## config.mk

```make
export PLATFORM = ihp-sg13g2
export DESIGN_NAME = mem_port_arbiter
export DESIGN_NICKNAME = d
export VERILOG_FILES = /design/src/rtl/mem_port_arbiter.sv
export SDC_FILE = /design/constraint.sdc
export NUM_CORES = 1
export LEC_CHECK = 0
export ABC_AREA = 1
export BUFFER_PORTS_ARGS = -buffer_cell sg13g2_buf_2
export CAP_MARGIN = 15
export CORE_UTILIZATION = 40
export CTS_CLUSTER_DIAMETER = 80
export CTS_CLUSTER_SIZE = 5
export DETAILED_ROUTE_END_ITERATION = 16
export HOLD_SLACK_MARGIN = 0.02
export PLACE_DENSITY = 0.69
export SYNTH_ARGS = -nofsm -noshare
export SYNTH_HDL_FRONTEND = slang
export SYNTH_SLANG_ARGS = --single-unit
```

## constraint.sdc

```tcl
create_clock -name clk -period 0.9 [get_ports clk]
set_input_delay 0.135 -clock clk [delete_from_list [all_inputs] [get_ports clk]]
set_output_delay 0.135 -clock clk [all_outputs]
set_load 0.1 [all_outputs]
```

## src/rtl/mem_port_arbiter.sv

```systemverilog
// Two-requester arbiter for the single memory port: fetch (A) vs load/store (B), one transaction at a time with a watchdog.
// Optional macro ARB_ROUND_ROBIN_EN: alternate grants under contention; otherwise B has fixed priority.
module mem_port_arbiter #(
   parameter int DATA_W      = 32,
   parameter int TIMEOUT_CYC = 16,
   parameter int CNT_W       = 5
) (
   input  logic              clk,
   input  logic              rst,
   input  logic              req_a,
   input  logic [DATA_W-1:0] addr_a,
   input  logic              req_b,
   input  logic [DATA_W-1:0] addr_b,
   input  logic              we_b,
   input  logic [DATA_W-1:0] wdata_b,
   output logic              done_a,
   output logic              done_b,
   output logic              err_a,
   output logic              err_b,
   output logic [DATA_W-1:0] rdata,
   output logic              sel_mux,
   output logic              mem_req,
   output logic              mem_we,
   output logic [DATA_W-1:0] mem_addr,
   output logic [DATA_W-1:0] mem_wdata,
   input  logic              mem_ack,
   input  logic [DATA_W-1:0] mem_rdata,
   output logic              busy
);

   typedef enum logic [1:0] {IDLE, BUSY_A, BUSY_B, RESP} state_t;

   state_t           state, state_nxt;
   logic [CNT_W-1:0] wd_cnt;
   logic             last_b;
   logic             pick_a;
   logic             grant_a, grant_b;
   logic             timeout;

   always_comb begin
`ifdef ARB_ROUND_ROBIN_EN
      pick_a = last_b;
`else
      pick_a = 1'b0;
`endif
      grant_a   = 1'b0;
      grant_b   = 1'b0;
      state_nxt = state;
      timeout   = (wd_cnt == CNT_W'(TIMEOUT_CYC - 1));
      case (state)
         IDLE: begin
            // pick_a only matters when both requesters are asking
            if (req_a && (!req_b || pick_a)) begin
               grant_a   = 1'b1;
               state_nxt = BUSY_A;
            end else if (req_b) begin
               grant_b   = 1'b1;
               state_nxt = BUSY_B;
            end
         end
         BUSY_A, BUSY_B: if (mem_ack || timeout) state_nxt = RESP;
         RESP:           state_nxt = IDLE;
         default:        state_nxt = IDLE;
      endcase
   end

   always_ff @(posedge clk) begin
      if (rst) state <= IDLE;
      else     state <= state_nxt;
   end

   always_ff @(posedge clk) begin
      if (rst) begin
         done_a    <= 1'b0;
         done_b    <= 1'b0;
         err_a     <= 1'b0;
         err_b     <= 1'b0;
         rdata     <= '0;
         sel_mux   <= 1'b0;
         mem_req   <= 1'b0;
         mem_we    <= 1'b0;
         mem_addr  <= '0;
         mem_wdata <= '0;
         wd_cnt    <= '0;
         last_b    <= 1'b1;
      end else begin
         done_a <= 1'b0;
         done_b <= 1'b0;
         err_a  <= 1'b0;
         err_b  <= 1'b0;
         if (grant_a || grant_b) begin
            mem_req  <= 1'b1;
            sel_mux  <= grant_b;
            mem_addr <= grant_b ? addr_b : addr_a;
            mem_we   <= grant_b & we_b;
            if (grant_b) mem_wdata <= wdata_b;
            wd_cnt   <= '0;
            last_b   <= grant_b;
         end else if (state == BUSY_A || state == BUSY_B) begin
            // an ack arriving in the final watchdog cycle still completes normally
            if (mem_ack) begin
               rdata   <= mem_rdata;
               mem_req <= 1'b0;
               mem_we  <= 1'b0;
               done_a  <= (state == BUSY_A);
               done_b  <= (state == BUSY_B);
            end else if (timeout) begin
               mem_req <= 1'b0;
               mem_we  <= 1'b0;
               err_a   <= (state == BUSY_A);
               err_b   <= (state == BUSY_B);
            end else begin
               wd_cnt <= wd_cnt + CNT_W'(1);
            end
         end
      end
   end

   assign busy = (state != IDLE);

endmodule

```

Yosys cells after proc, flatten, opt, wreduce, memory -nomap -nowiden
Cells that the tools add are included.
{ "op_classes": {"mux": 15, "add_sub_neg": 1, "n_reduce_logical": 18, "n_eq_ne": 6, "bitwise": 5} }
{ "ops": {"columns": ["operator", "count"], "rows": [
  ["$mux W32", 1],
  ["$mux W1", 10],
  ["$mux W2", 3],
  ["$pmux W2 S3", 1],
  ["$reduce_and A2 Y1", 3],
  ["$reduce_and A3 Y1", 2],
  ["$add A5 B1 Y5 const B", 1],
  ["$eq A5 B4 Y1 const B", 1],
  ["$reduce_or A5 Y1", 1],
  ["$eq A2 B2 Y1 const B", 2],
  ["$not A1 Y1", 4],
  ["$reduce_bool A2 Y1", 2],
  ["$reduce_or A2 Y1", 2],
  ["$reduce_or A4 Y1", 1],
  ["$logic_or A1 B1 Y1", 3],
  ["$ne A3 B3 Y1 const B", 1],
  ["$reduce_bool A3 Y1", 1],
  ["$eq A2 B1 Y1 const B", 1],
  ["$logic_not A2 Y1", 1],
  ["$ne A2 B2 Y1 const B", 1],
  ["$and A1 B1 Y1", 1],
  ["$logic_and A1 B1 Y1", 1],
  ["$logic_not A1 Y1", 1]
]} }
{ "totals": {"inputBits": 134, "register_bits": 110} }

Longest topological paths before layout
Gate-level depths: netlist of run 1.
{ "logic_depth": {"word_depth": 7, "depth_mapped": 8, "depth_no_buf": 7} }

Least setup slack after synthesis of run 1
OpenSTA, ideal clock, no wires.
{ "synth_timing": {"path_kind": "reg-to-reg", "start": "register state[0]", "end": "register state[0]", "stages_incl_launch_ff": 8, "arrival_ns": 0.938, "slack_ns": -0.159, "t_required_ns": 0.779, "period_less_slack_ns": 1.059, "n_path_buf": 0, "cell_sequence": "dfrbpq_1 -> nor2_2 -> inv_1 -> nor3_1 -> nor2_1 -> nand3_1 -> nand2_1 -> nor2b_1"} }
{ "synth_via": {"elab_chain_cells": 4, "elab_cells_between_ends": 9, "cone_classes": "eq/ne (5); mux (1); reduce/logical (3)"} }
{ "synth_lines": {"columns": ["element", "line", "text"], "rows": [
  ["start: declaration", "33", "state_t state, state_nxt;"],
  ["start signal: assignment", "69", "else state <= state_nxt;"],
  ["$eq A2 B1 Y1 / $eq A2 B2 Y1 (equally long branches)", "50", "case (state)"],
  ["$reduce_or A2 Y1", "50", null],
  ["$ne A2 B2 Y1 (no line)", null, null],
  ["$reduce_and A2 Y1 (no line)", null, null]
]} }
Several ways; a longest one is shown, not always the timed one.
A chain may end at the register's enable or synchronous reset.

Worst setup path in the final report of run 1
{ "layout_timing": {"start": "register state[1]", "end": "register mem_addr[13]"} }
{ "layout_via": {"elab_chain_cells": 3, "elab_cells_between_ends": 5, "cone_classes": "mux (3); reduce/logical (2)"} }
{ "layout_lines": {"columns": ["element", "line", "text"], "rows": [
  ["$logic_not A2 Y1 (*)", "50", null],
  ["$mux W1", "50", null],
  ["$mux W32 / $logic_or A1 B1 Y1 (equally long branches)", "94, 91", null],
  ["end signal: assignment", "94", "mem_addr <= grant_b ? addr_b : addr_a;"],
  ["end: declaration", "24", "output logic [DATA_W-1:0] mem_addr,"]
]} }
Every way passes the cells marked *; elsewhere a longest branch is shown, timed or not.

==> results of run 1 <==
[repair_timing]
item                                    CTS  global route
resized for setup                        78            84
pin swaps                                20            30
endpoints found under the setup margin  102           140
hold buffers                             12            28
setup buffers                             6            12
hold endpoints to repair                 12            28
[where the power goes]
group	internal, mW	total, mW	switching, mW
Clock	2.67	4.02	1.35
Sequential	8.40	8.84	0.437
Combinational	4.01	10.9	6.89
Total	15.1	23.8	8.67
[layout by cell type (no fill, tap or decap), types with 2 or more instances in the layout]
cell type and count:
nand2_1 28, nor2b_1 20, buf_8 26, buf_1 38, buf_2 216, inv_2 4, a21oi_2 13, nand4_1 2
buf_4 39, nor2_2 3, tiehi 110, dfrbpq_1 108, nor2_1 6, a21oi_1 88, nand3_1 3, dlygate4sd3_1 40
nor2b_2 16, inv_4 2, o21ai_1 99, nor3_2 3, inv_1 71, dfrbpq_2 2, buf_16 37, nand2_2 26
[flip-flops by register name, summed over array words and instances, names as in the netlist]
name and count:
mem_req 1, mem_we 1, err_b 1, err_a 1, done_a 1, sel_mux 1
wd_cnt 5, state 2, done_b 1, mem_wdata 32, rdata 32, mem_addr 32
[layout make-up]
cell class,count,share of cell area (%)
sequential,110,35.0
timing repair buffer,379,32.4
clock buffer,17,4.86
clock inverter,2,0.0707
tie,110,5.18
inverter,76,2.89
multi-input combinational,314,19.6
[logic make-up (layout without fill, tap and decap cells)]
logic type	after synthesis	count (layout)
buffers and inverters	112	474
DFF	110	110
AOI/OAI and AO/OA	201	201
other	1	110
and+or+nand+nor	111	111
xor gates and xnor gates	2	2
[per-layer routing]
metal	part of all wire [%]	wire, um	track usage (%)	up-vias
Metal5	0.056	13	0	-
Metal4	1.1	255	0	2
Metal3	46	10800	14.1	53
Metal2	53	12300	19.3	2145
Metal1	-	-	-	2671
[critical path: stages, from the launching register on]
cell	delay, ns
dfrbpq_2	0.19
nor2_2	0.09
nand2_2	0.10
buf_8	0.13
buf_2	0.10
buf_16	0.08
nor2b_1	0.07
a21oi_1	0.05
o21ai_1	0.08
[worst min path at each step]
stage / from / endpoint / cells past startpoint
floorplan: mem_ack / done_b$_SDFF_PP0_ / 2
global placement: rdata[23]$_SDFFE_PP0P_ / rdata[23]$_SDFFE_PP0P_ / 2
detailed placement: mem_wdata[8]$_SDFFE_PP0P_ / mem_wdata[8]$_SDFFE_PP0P_ / 2
CTS: wdata_b[1] / mem_wdata[1]$_SDFFE_PP0P_ / 3
global route: addr_a[10] / mem_addr[10]$_SDFFE_PP0P_ / 3
finish: mem_rdata[21] / rdata[21]$_SDFFE_PP0P_ / 3
==> results.sh, run 1 <==
export IMPL_reg2reg_depth=8
export IMPL_regArea_um2=5390
export IMPL_crit_path_max_fanout=8
export IMPL_setup_viol=97
export IMPL_post_dp_cell_area_um2=12600
export IMPL_cts_root_buffer="buf_8"
export IMPL_p_leak_nw=573
export IMPL_multiInputGateArea_um2=3020
export IMPL_fin_area_um2=15400
export IMPL_gp_congestion=0.603
export IMPL_diodes=0
export IMPL_muxShareOfSynthArea_pct=0
export IMPL_routed_via_count=4871
export IMPL_syn_avg_cell_area_um2=17.1
export IMPL_die_area_um2=34700
export IMPL_initial_core_util_pct=41.2
export IMPL_grt_pass1_vias=4867
export IMPL_endpoint_kind="flip-flop"
export IMPL_synth_cell_area_um2=9160
export IMPL_cp_data_required_time_ns=1.08
export IMPL_grt_use_total_pct=8.23
export IMPL_fin_setup_tns_ns=-4.38
export IMPL_dr_pass1_iters=4
export IMPL_synth_largest_area_cell="dfrbpq_1"
export IMPL_dpl_cell_count=935
export IMPL_wl_um=23400
export IMPL_post_dp_hpwl_um=17800
export IMPL_fanout_violations=1
export IMPL_cts_clk_slew_worst_paths_ns=0.03
export IMPL_violations="max-fanout violations, negative setup slack"
export IMPL_synthSimpleGateAreaFrac_pct=10.8
export IMPL_period_needed_ns=1.02
export IMPL_tap_cells=0
export IMPL_p_per_area_nw_per_um2=1540
export IMPL_fmax_ghz=0.980
export IMPL_synth_area_leaders="dfrbpq_1 (59%), a21oi_1 (10%), o21ai_1 (9.8%), inv_1 (4.2%), nor2b_1 (3.4%)"
export IMPL_num_io_pins=238
export IMPL_synthFlopType="dfrbpq_1"
export IMPL_finalCritPeriodShare_pct=113
export IMPL_yosys_warnings=1
export IMPL_detail_route_antenna_nets=0
export IMPL_rsz0062_at_grt="yes"
export IMPL_drive_gt1_share_pct=38.6
export IMPL_endpoint="mem_addr[13]$_SDFFE_PP0P_"
export IMPL_insertion_delay_ns=0.31
export IMPL_viasPerCell=4.83
export IMPL_cts_buffers=17
export IMPL_max_slew_margin_pct=90.8
export IMPL_ys_ff_latch=110
export IMPL_hold_path_class="input pin to flip-flop"
export IMPL_syn_instance_count=537
export IMPL_worst_pin_slew_ns=0.230
export IMPL_max_vdd_ir_drop_uv=16500
export IMPL_portBuffers=237
export IMPL_r2r_setup_slack_ns=-0.12
export IMPL_dpl_worst_slack_ns=-0.106
export IMPL_grt_max_degree=17
export IMPL_cts_tree="built"
export IMPL_reg2reg_from="state[1]$_SDFFE_PP0P_"
export IMPL_synth_xor_area_share_pct=0.317
export IMPL_netlist_top_cells_count="dfrbpq_1 (110), a21oi_1 (101), o21ai_1 (99)"
export IMPL_drv_cap=0
export IMPL_final_max_slew_violation_count=0
export IMPL_finalPower_mw=23.8
export IMPL_synth_seq_area_share_pct=58.8
export IMPL_cp_start_kind="flip-flop"
export IMPL_die_y_um=186
export IMPL_synth_distinct_cells=26
export IMPL_critical_path_arrival_ns=1.20
export IMPL_cp_startpoint="state[1]$_SDFFE_PP0P_"
export IMPL_fin_nets=1142
export IMPL_htree_levels=4
export IMPL_drt_iter0_markers=167
export IMPL_grt_remaining_overflow=0
export IMPL_cts_buffer_depth=2
export IMPL_status="finished with violations"
export IMPL_skew_ns=0.0203
export IMPL_timing_rr_end="mem_addr[13]$_SDFFE_PP0P_"
export IMPL_wl_per_cell_um=23.2
export IMPL_postLayoutCoreUtil_pct=69.3
export IMPL_hold_viol=0
export IMPL_antenna_found_initial=0
export IMPL_fin_cells=1008
export IMPL_path_class="flip-flop to flip-flop"
export IMPL_synth_compound_area_share_pct=20.0
export IMPL_synth_comb_area_leader="compound AO/OA/AOI/OAI gates"
export IMPL_hold_ws_ns=0.0421
export IMPL_die_w_um=186
export IMPL_fillers=1024
export IMPL_cts_sinks=110
export IMPL_netlist_area_leader_share_pct=58.8
export IMPL_rows=39
export IMPL_grt_pass1_wl_um=32300
export IMPL_synth_most_common_cell="dfrbpq_1"
export IMPL_syn_to_final_growth_pct=68.3
export IMPL_timing_final_ws_setup_ns=-0.121
export IMPL_core_um2=22200
export IMPL_drc_errors=0
(Power assumes the default switching activity.)
==> inputs of run 2 (changes only) <==
Settings changed: CELL_PAD_IN_SITES_DETAIL_PLACEMENT set to 1, CELL_PAD_IN_SITES_GLOBAL_PLACEMENT set to 1, CORE_UTILIZATION 40 to 37, PLACE_DENSITY 0.69 to unset, PLACE_DENSITY_LB_ADDON set to 0.1.
==> results.sh, run 2 (synthesized netlist as in run 1, its figures left out) <==
export IMPL_violations="max-fanout violations, negative setup slack"
export IMPL_cts_root_buffer="buf_8"
export IMPL_fin_nets=1141
export IMPL_grt_pass1_vias=5369
export IMPL_critical_path_arrival_ns=1.27
export IMPL_grt_use_total_pct=9.27
export IMPL_viasPerCell=5.01
export IMPL_cp_startpoint="state[1]$_SDFFE_PP0P_"
export IMPL_switching_share_pct=37.2
export IMPL_setup_viol=106
export IMPL_cts_clk_slew_worst_paths_ns=0.03
export IMPL_gp_congestion=0.586
export IMPL_period_needed_ns=1.09
export IMPL_post_dp_hpwl_um=19900
export IMPL_combinationalPowerShare_pct=47.4
export IMPL_cts_tree="built"
export IMPL_die_area_um2=37000
export IMPL_r2r_setup_slack_ns=-0.19
export IMPL_p_sw_mw=9.17
export IMPL_wl_per_cell_um=27.9
export IMPL_fin_cells=1007
export IMPL_detail_route_antenna_nets=0
export IMPL_crit_path_max_fanout=8
export IMPL_top_regs="mem_addr x32, mem_wdata x32, rdata x32"
export IMPL_rows=41
export IMPL_drv_cap=0
export IMPL_wl_um=28100
export IMPL_p_seq_share_pct=36.1
export IMPL_portBuffers=237
export IMPL_die_y_um=192
export IMPL_post_dp_cell_area_um2=12600
export IMPL_grt_remaining_overflow=0
export IMPL_drive_gt1_share_pct=44.6
export IMPL_final_max_slew_violation_count=0
export IMPL_cp_start_kind="flip-flop"
export IMPL_dpl_cell_count=940
export IMPL_p_leak_nw=581
export IMPL_worst_pin_slew_ns=0.230
export IMPL_core_um2=24300
export IMPL_fin_area_um2=15700
export IMPL_die_w_um=192
export IMPL_max_slew_margin_pct=90.8
export IMPL_final_common_cell="buf_2"
export IMPL_grt_pass1_wl_um=38300
export IMPL_routed_via_count=5042
export IMPL_timing_final_ws_setup_ns=-0.188
export IMPL_skew_ns=0.00910
export IMPL_dr_pass1_iters=4
export IMPL_insertion_delay_ns=0.31
export IMPL_holdPathStages=3
export IMPL_drc_errors=0
export IMPL_status="finished with violations"
export IMPL_cp_data_required_time_ns=1.08
export IMPL_path_class="flip-flop to flip-flop"
export IMPL_fanout_violations=1
export IMPL_htree_levels=4
export IMPL_hold_viol=0
export IMPL_reg2reg_from="state[1]$_SDFFE_PP0P_"
export IMPL_fmax_ghz=0.919
export IMPL_layout_common_cells="buf_2 (206), tiehi (110), dfrbpq_1 (108), o21ai_1 (99), inv_1 (71)"
export IMPL_endpoint_kind="flip-flop"
export IMPL_p_int_mw=15.5
export IMPL_endpoint="mem_wdata[22]$_SDFFE_PP0P_"
export IMPL_antenna_found_initial=0
export IMPL_grt_max_degree=17
export IMPL_rsz0062_at_grt="yes"
export IMPL_cts_sinks=110
export IMPL_reg2reg_depth=8
export IMPL_syn_to_final_growth_pct=71.3
export IMPL_cts_buffers=17
export IMPL_max_vdd_ir_drop_uv=16800
export IMPL_timing_rr_end="mem_wdata[22]$_SDFFE_PP0P_"
export IMPL_drt_iter0_markers=297
export IMPL_finalCritPeriodShare_pct=121
export IMPL_initial_core_util_pct=37.6
export IMPL_num_io_pins=238
export IMPL_tap_cells=0
export IMPL_hold_path_class="input pin to flip-flop"
export IMPL_cts_buffer_depth=2
export IMPL_p_per_area_nw_per_um2=1570
export IMPL_diodes=0
export IMPL_p_clk_share_pct=16.5
==> run 2: layout make-up <==
class / count / area [um2]
Clock buffer: 17 / 749
Clock inverter: 2 / 10.9
Fill cell: 1560 / 8640
Inverter: 76 / 445
Multi-Input combinational cell: 314 / 3240
Sequential cell: 110 / 5390
Tie cell: 110 / 798
Timing Repair Buffer: 378 / 5050
==> run 2: repair_timing <==
item / CTS / global route
hold buffers: 17 / 9
pin swaps: 39 / 53
endpoints found under the setup margin: 108 / 159
endpoints found under the hold margin: 17 / 9
setup buffers: 19 / 10
gates resized for setup: 124 / 117
==> run 2: worst min-delay path by stage <==
stage,startpoint,endpoint
global placement,mem_wdata[28]$_SDFFE_PP0P_,mem_wdata[28]$_SDFFE_PP0P_
floorplan,mem_ack,done_b$_SDFF_PP0_
finish,addr_a[29],mem_addr[29]$_SDFFE_PP0P_
CTS,wdata_b[15],mem_wdata[15]$_SDFFE_PP0P_
detailed placement,rdata[2]$_SDFFE_PP0P_,rdata[2]$_SDFFE_PP0P_
global route,mem_rdata[15],rdata[15]$_SDFFE_PP0P_
==> run 2: through the flow <==
stage          hold WS (ns)  total power, mW  setup slack [ns]  utilization [%]  TNS (ns)
6_report             0.0384             24.7            -0.188             64.5     -8.39
5_1_grt              0.0212             25.5            -0.260             64.5    -16.29
2_1_floorplan         0.227             15.2            0.0256                -         0
3_5_place_dp          0.277             17.6            -0.159             51.7    -10.55
3_3_place_gp          0.274             17.4           -0.0909             51.7     -5.18
4_1_cts              0.0213             23.6            -0.106             60.7     -7.35
==> run 2: critical path: stages (launching register included) <==
cell	delay [ns]
dfrbpq_2	0.20
nor2_2	0.09
nand2_2	0.13
buf_8	0.14
buf_4	0.08
buf_8	0.08
buf_4	0.08
o21ai_1	0.11
a21oi_1	0.06
==> run 2: routing by layer <==
layer / wire, um / global-route usage [%]
Metal2: 16900 / 25.0
Metal3: 10800 / 13.3
Metal4: 339 / 0
Metal5: 0 / 0
==> run 2: power groups by stage <==
| stage | registers, mW | logic (mW) | clock network, mW |
|---|---|---|---|
| floorplan | 12.9 | 2.32 | 0 |
| global placement | 8.84 | 8.51 | 0 |
| detailed placement | 8.89 | 8.69 | 0 |
| CTS | 8.85 | 10.6 | 4.11 |
| global route | 8.99 | 12.2 | 4.30 |
| finish | 8.89 | 11.7 | 4.07 |
==> inputs of run 3 (changes only) <==
Settings changed: BUFFER_PORTS_ARGS -buffer_cell sg13g2_buf_2 to -buffer_cell sg13g2_buf_1, CELL_PAD_IN_SITES_DETAIL_PLACEMENT 1 to unset, CELL_PAD_IN_SITES_GLOBAL_PLACEMENT 1 to unset, CORE_UTILIZATION 37 to 40, PLACE_DENSITY set to 0.69, PLACE_DENSITY_LB_ADDON 0.1 to unset.
==> results.sh, run 3 (synthesized netlist as in run 1, its figures left out) <==
export IMPL_detail_route_antenna_nets=0
export IMPL_insertion_delay_ns=0.31
export IMPL_switching_share_pct=36.8
export IMPL_wl_per_cell_um=23.4
export IMPL_wl_um=23700
export IMPL_grt_max_degree=17
export IMPL_hold_path_class="input pin to flip-flop"
export IMPL_p_int_mw=14.9
export IMPL_final_common_cell="buf_1"
export IMPL_cts_clk_slew_worst_paths_ns=0.03
export IMPL_skew_ns=0.0173
export IMPL_combinationalPowerShare_pct=45.2
export IMPL_tap_cells=0
export IMPL_post_dp_cell_area_um2=12400
export IMPL_drv_cap=0
export IMPL_initial_core_util_pct=41.2
export IMPL_dr_pass1_iters=4
export IMPL_p_sw_mw=8.65
export IMPL_post_dp_hpwl_um=17900
export IMPL_cp_data_required_time_ns=1.08
export IMPL_cts_buffers=17
export IMPL_path_class="flip-flop to flip-flop"
export IMPL_max_vdd_ir_drop_uv=14100
export IMPL_timing_final_ws_setup_ns=-0.100
export IMPL_violations="max-fanout violations, negative setup slack"
export IMPL_holdPathStages=3
export IMPL_portBuffers=237
export IMPL_diodes=0
export IMPL_hold_viol=0
export IMPL_grt_remaining_overflow=0
export IMPL_rsz0062_at_grt="yes"
export IMPL_viasPerCell=4.81
export IMPL_cts_sinks=110
export IMPL_crit_path_max_fanout=8
export IMPL_p_per_area_nw_per_um2=1570
export IMPL_grt_pass1_wl_um=33100
export IMPL_top_regs="mem_addr x32, mem_wdata x32, rdata x32"
export IMPL_fmax_ghz=1.00
export IMPL_fin_nets=1148
export IMPL_wl_metal3_um=10700
export IMPL_die_w_um=186
export IMPL_setup_viol=94
export IMPL_cts_root_buffer="buf_8"
export IMPL_die_y_um=186
export IMPL_finalCritPeriodShare_pct=111
export IMPL_drive_gt1_share_pct=24.9
export IMPL_syn_to_final_growth_pct=63.3
export IMPL_gp_congestion=0.597
export IMPL_fin_area_um2=15000
export IMPL_rows=39
export IMPL_fanout_violations=1
export IMPL_grt_use_total_pct=8.54
export IMPL_die_area_um2=34700
export IMPL_period_needed_ns=1.00
export IMPL_reg2reg_depth=8
export IMPL_critical_path_arrival_ns=1.18
export IMPL_layout_common_cells="buf_1 (174), tiehi (110), dfrbpq_1 (105), o21ai_1 (99), a21oi_1 (91)"
export IMPL_wl_metal4_um=293
export IMPL_core_um2=22200
export IMPL_dpl_worst_slack_ns=-0.131
export IMPL_p_clk_share_pct=17.1
export IMPL_antenna_found_initial=0
export IMPL_p_seq_share_pct=37.7
export IMPL_final_max_slew_violation_count=0
export IMPL_max_slew_margin_pct=90.8
export IMPL_htree_levels=4
export IMPL_routed_via_count=4880
export IMPL_cts_tree="built"
export IMPL_num_io_pins=238
export IMPL_metal2_length_um=12700
export IMPL_cts_buffer_depth=2
export IMPL_status="finished with violations"
export IMPL_endpoint_kind="flip-flop"
export IMPL_worst_pin_slew_ns=0.231
export IMPL_drt_iter0_markers=221
export IMPL_p_leak_nw=583
export IMPL_grt_pass1_vias=4914
export IMPL_cp_start_kind="flip-flop"
export IMPL_drc_errors=0
==> run 3: cell types whose count changed in the layout (fill, tap and decap cells not counted), sizes merged <==
cell,previous run,this run
buf,369,367
dlygate4sd3,26,35
==> run 3: repair_timing <==
action                     CTS  global route
setup buffers               11            15
hold buffers                18            17
resized for setup           71            71
pin swaps                   22            24
setup endpoints to repair   95           143
hold endpoints to repair    18            17
==> run 3: worst paths after layout <==
kind / slack (ns) / start / endpoint
min reg2reg: 0.28 / rdata[22]$_SDFFE_PP0P_ / rdata[22]$_SDFFE_PP0P_
max reg2reg: -0.10 / state[0]$_SDFFE_PP0P_ / mem_wdata[5]$_SDFFE_PP0P_
min: 0.04 / addr_a[26] / mem_addr[26]$_SDFFE_PP0P_
max: -0.10 / state[0]$_SDFFE_PP0P_ / mem_wdata[5]$_SDFFE_PP0P_
==> run 3: power by group through the flow <==
stage | clock network (mW) | logic [mW] | registers (mW)
5_1_grt | 4.30 | 11.1 | 8.95
3_3_place_gp | 0 | 8.59 | 8.84
2_1_floorplan | 0 | 2.32 | 12.9
3_5_place_dp | 0 | 8.64 | 8.88
6_report | 4.02 | 10.6 | 8.86
4_1_cts | 4.10 | 9.87 | 8.83
==> run 3: layout make-up <==
cell class                      count  area [um2]
Fill cell                        1069        7260
Sequential cell                   110        5400
Timing Repair Buffer              385        4600
Multi-Input combinational cell    314        2950
Tie cell                          110         798
Clock buffer                       17         749
Inverter                           76         457
Clock inverter                      2        10.9
==> run 3: layer usage <==
layer / vias to the layer above / global-route usage, % / part of all wire, %
Metal5: - / 0 / 0
Metal3: 46 / 14.2 / 45
Metal4: 0 / 0.103 / 1.2
Metal1: 2684 / - / -
Metal2: 2150 / 20.5 / 54
==> run 3: worst max-delay path: stages (launching register included) <==
cell,delay (ns)
dfrbpq_2,0.19
nor2_2,0.10
nand2_2,0.08
buf_8,0.10
buf_16,0.08
buf_8,0.08
buf_16,0.07
o21ai_1,0.13
a21oi_2,0.06
==> run 3: stage by stage <==
stage / setup TNS (ns) / hold slack, ns / power, mW / util (%) / cells
3_3_place_gp: -2.45 / 0.273 / 17.4 / 55.7 / 937
2_1_floorplan: 0 / 0.227 / 15.2 / - / 646
4_1_cts: -4.20 / 0.0204 / 22.8 / 63.5 / 985
3_5_place_dp: -5.22 / 0.278 / 17.5 / 55.7 / 937
6_report: -4.46 / 0.0416 / 23.5 / 67.3 / 1014
5_1_grt: -9.44 / 0.0205 / 24.4 / 67.3 / 1014
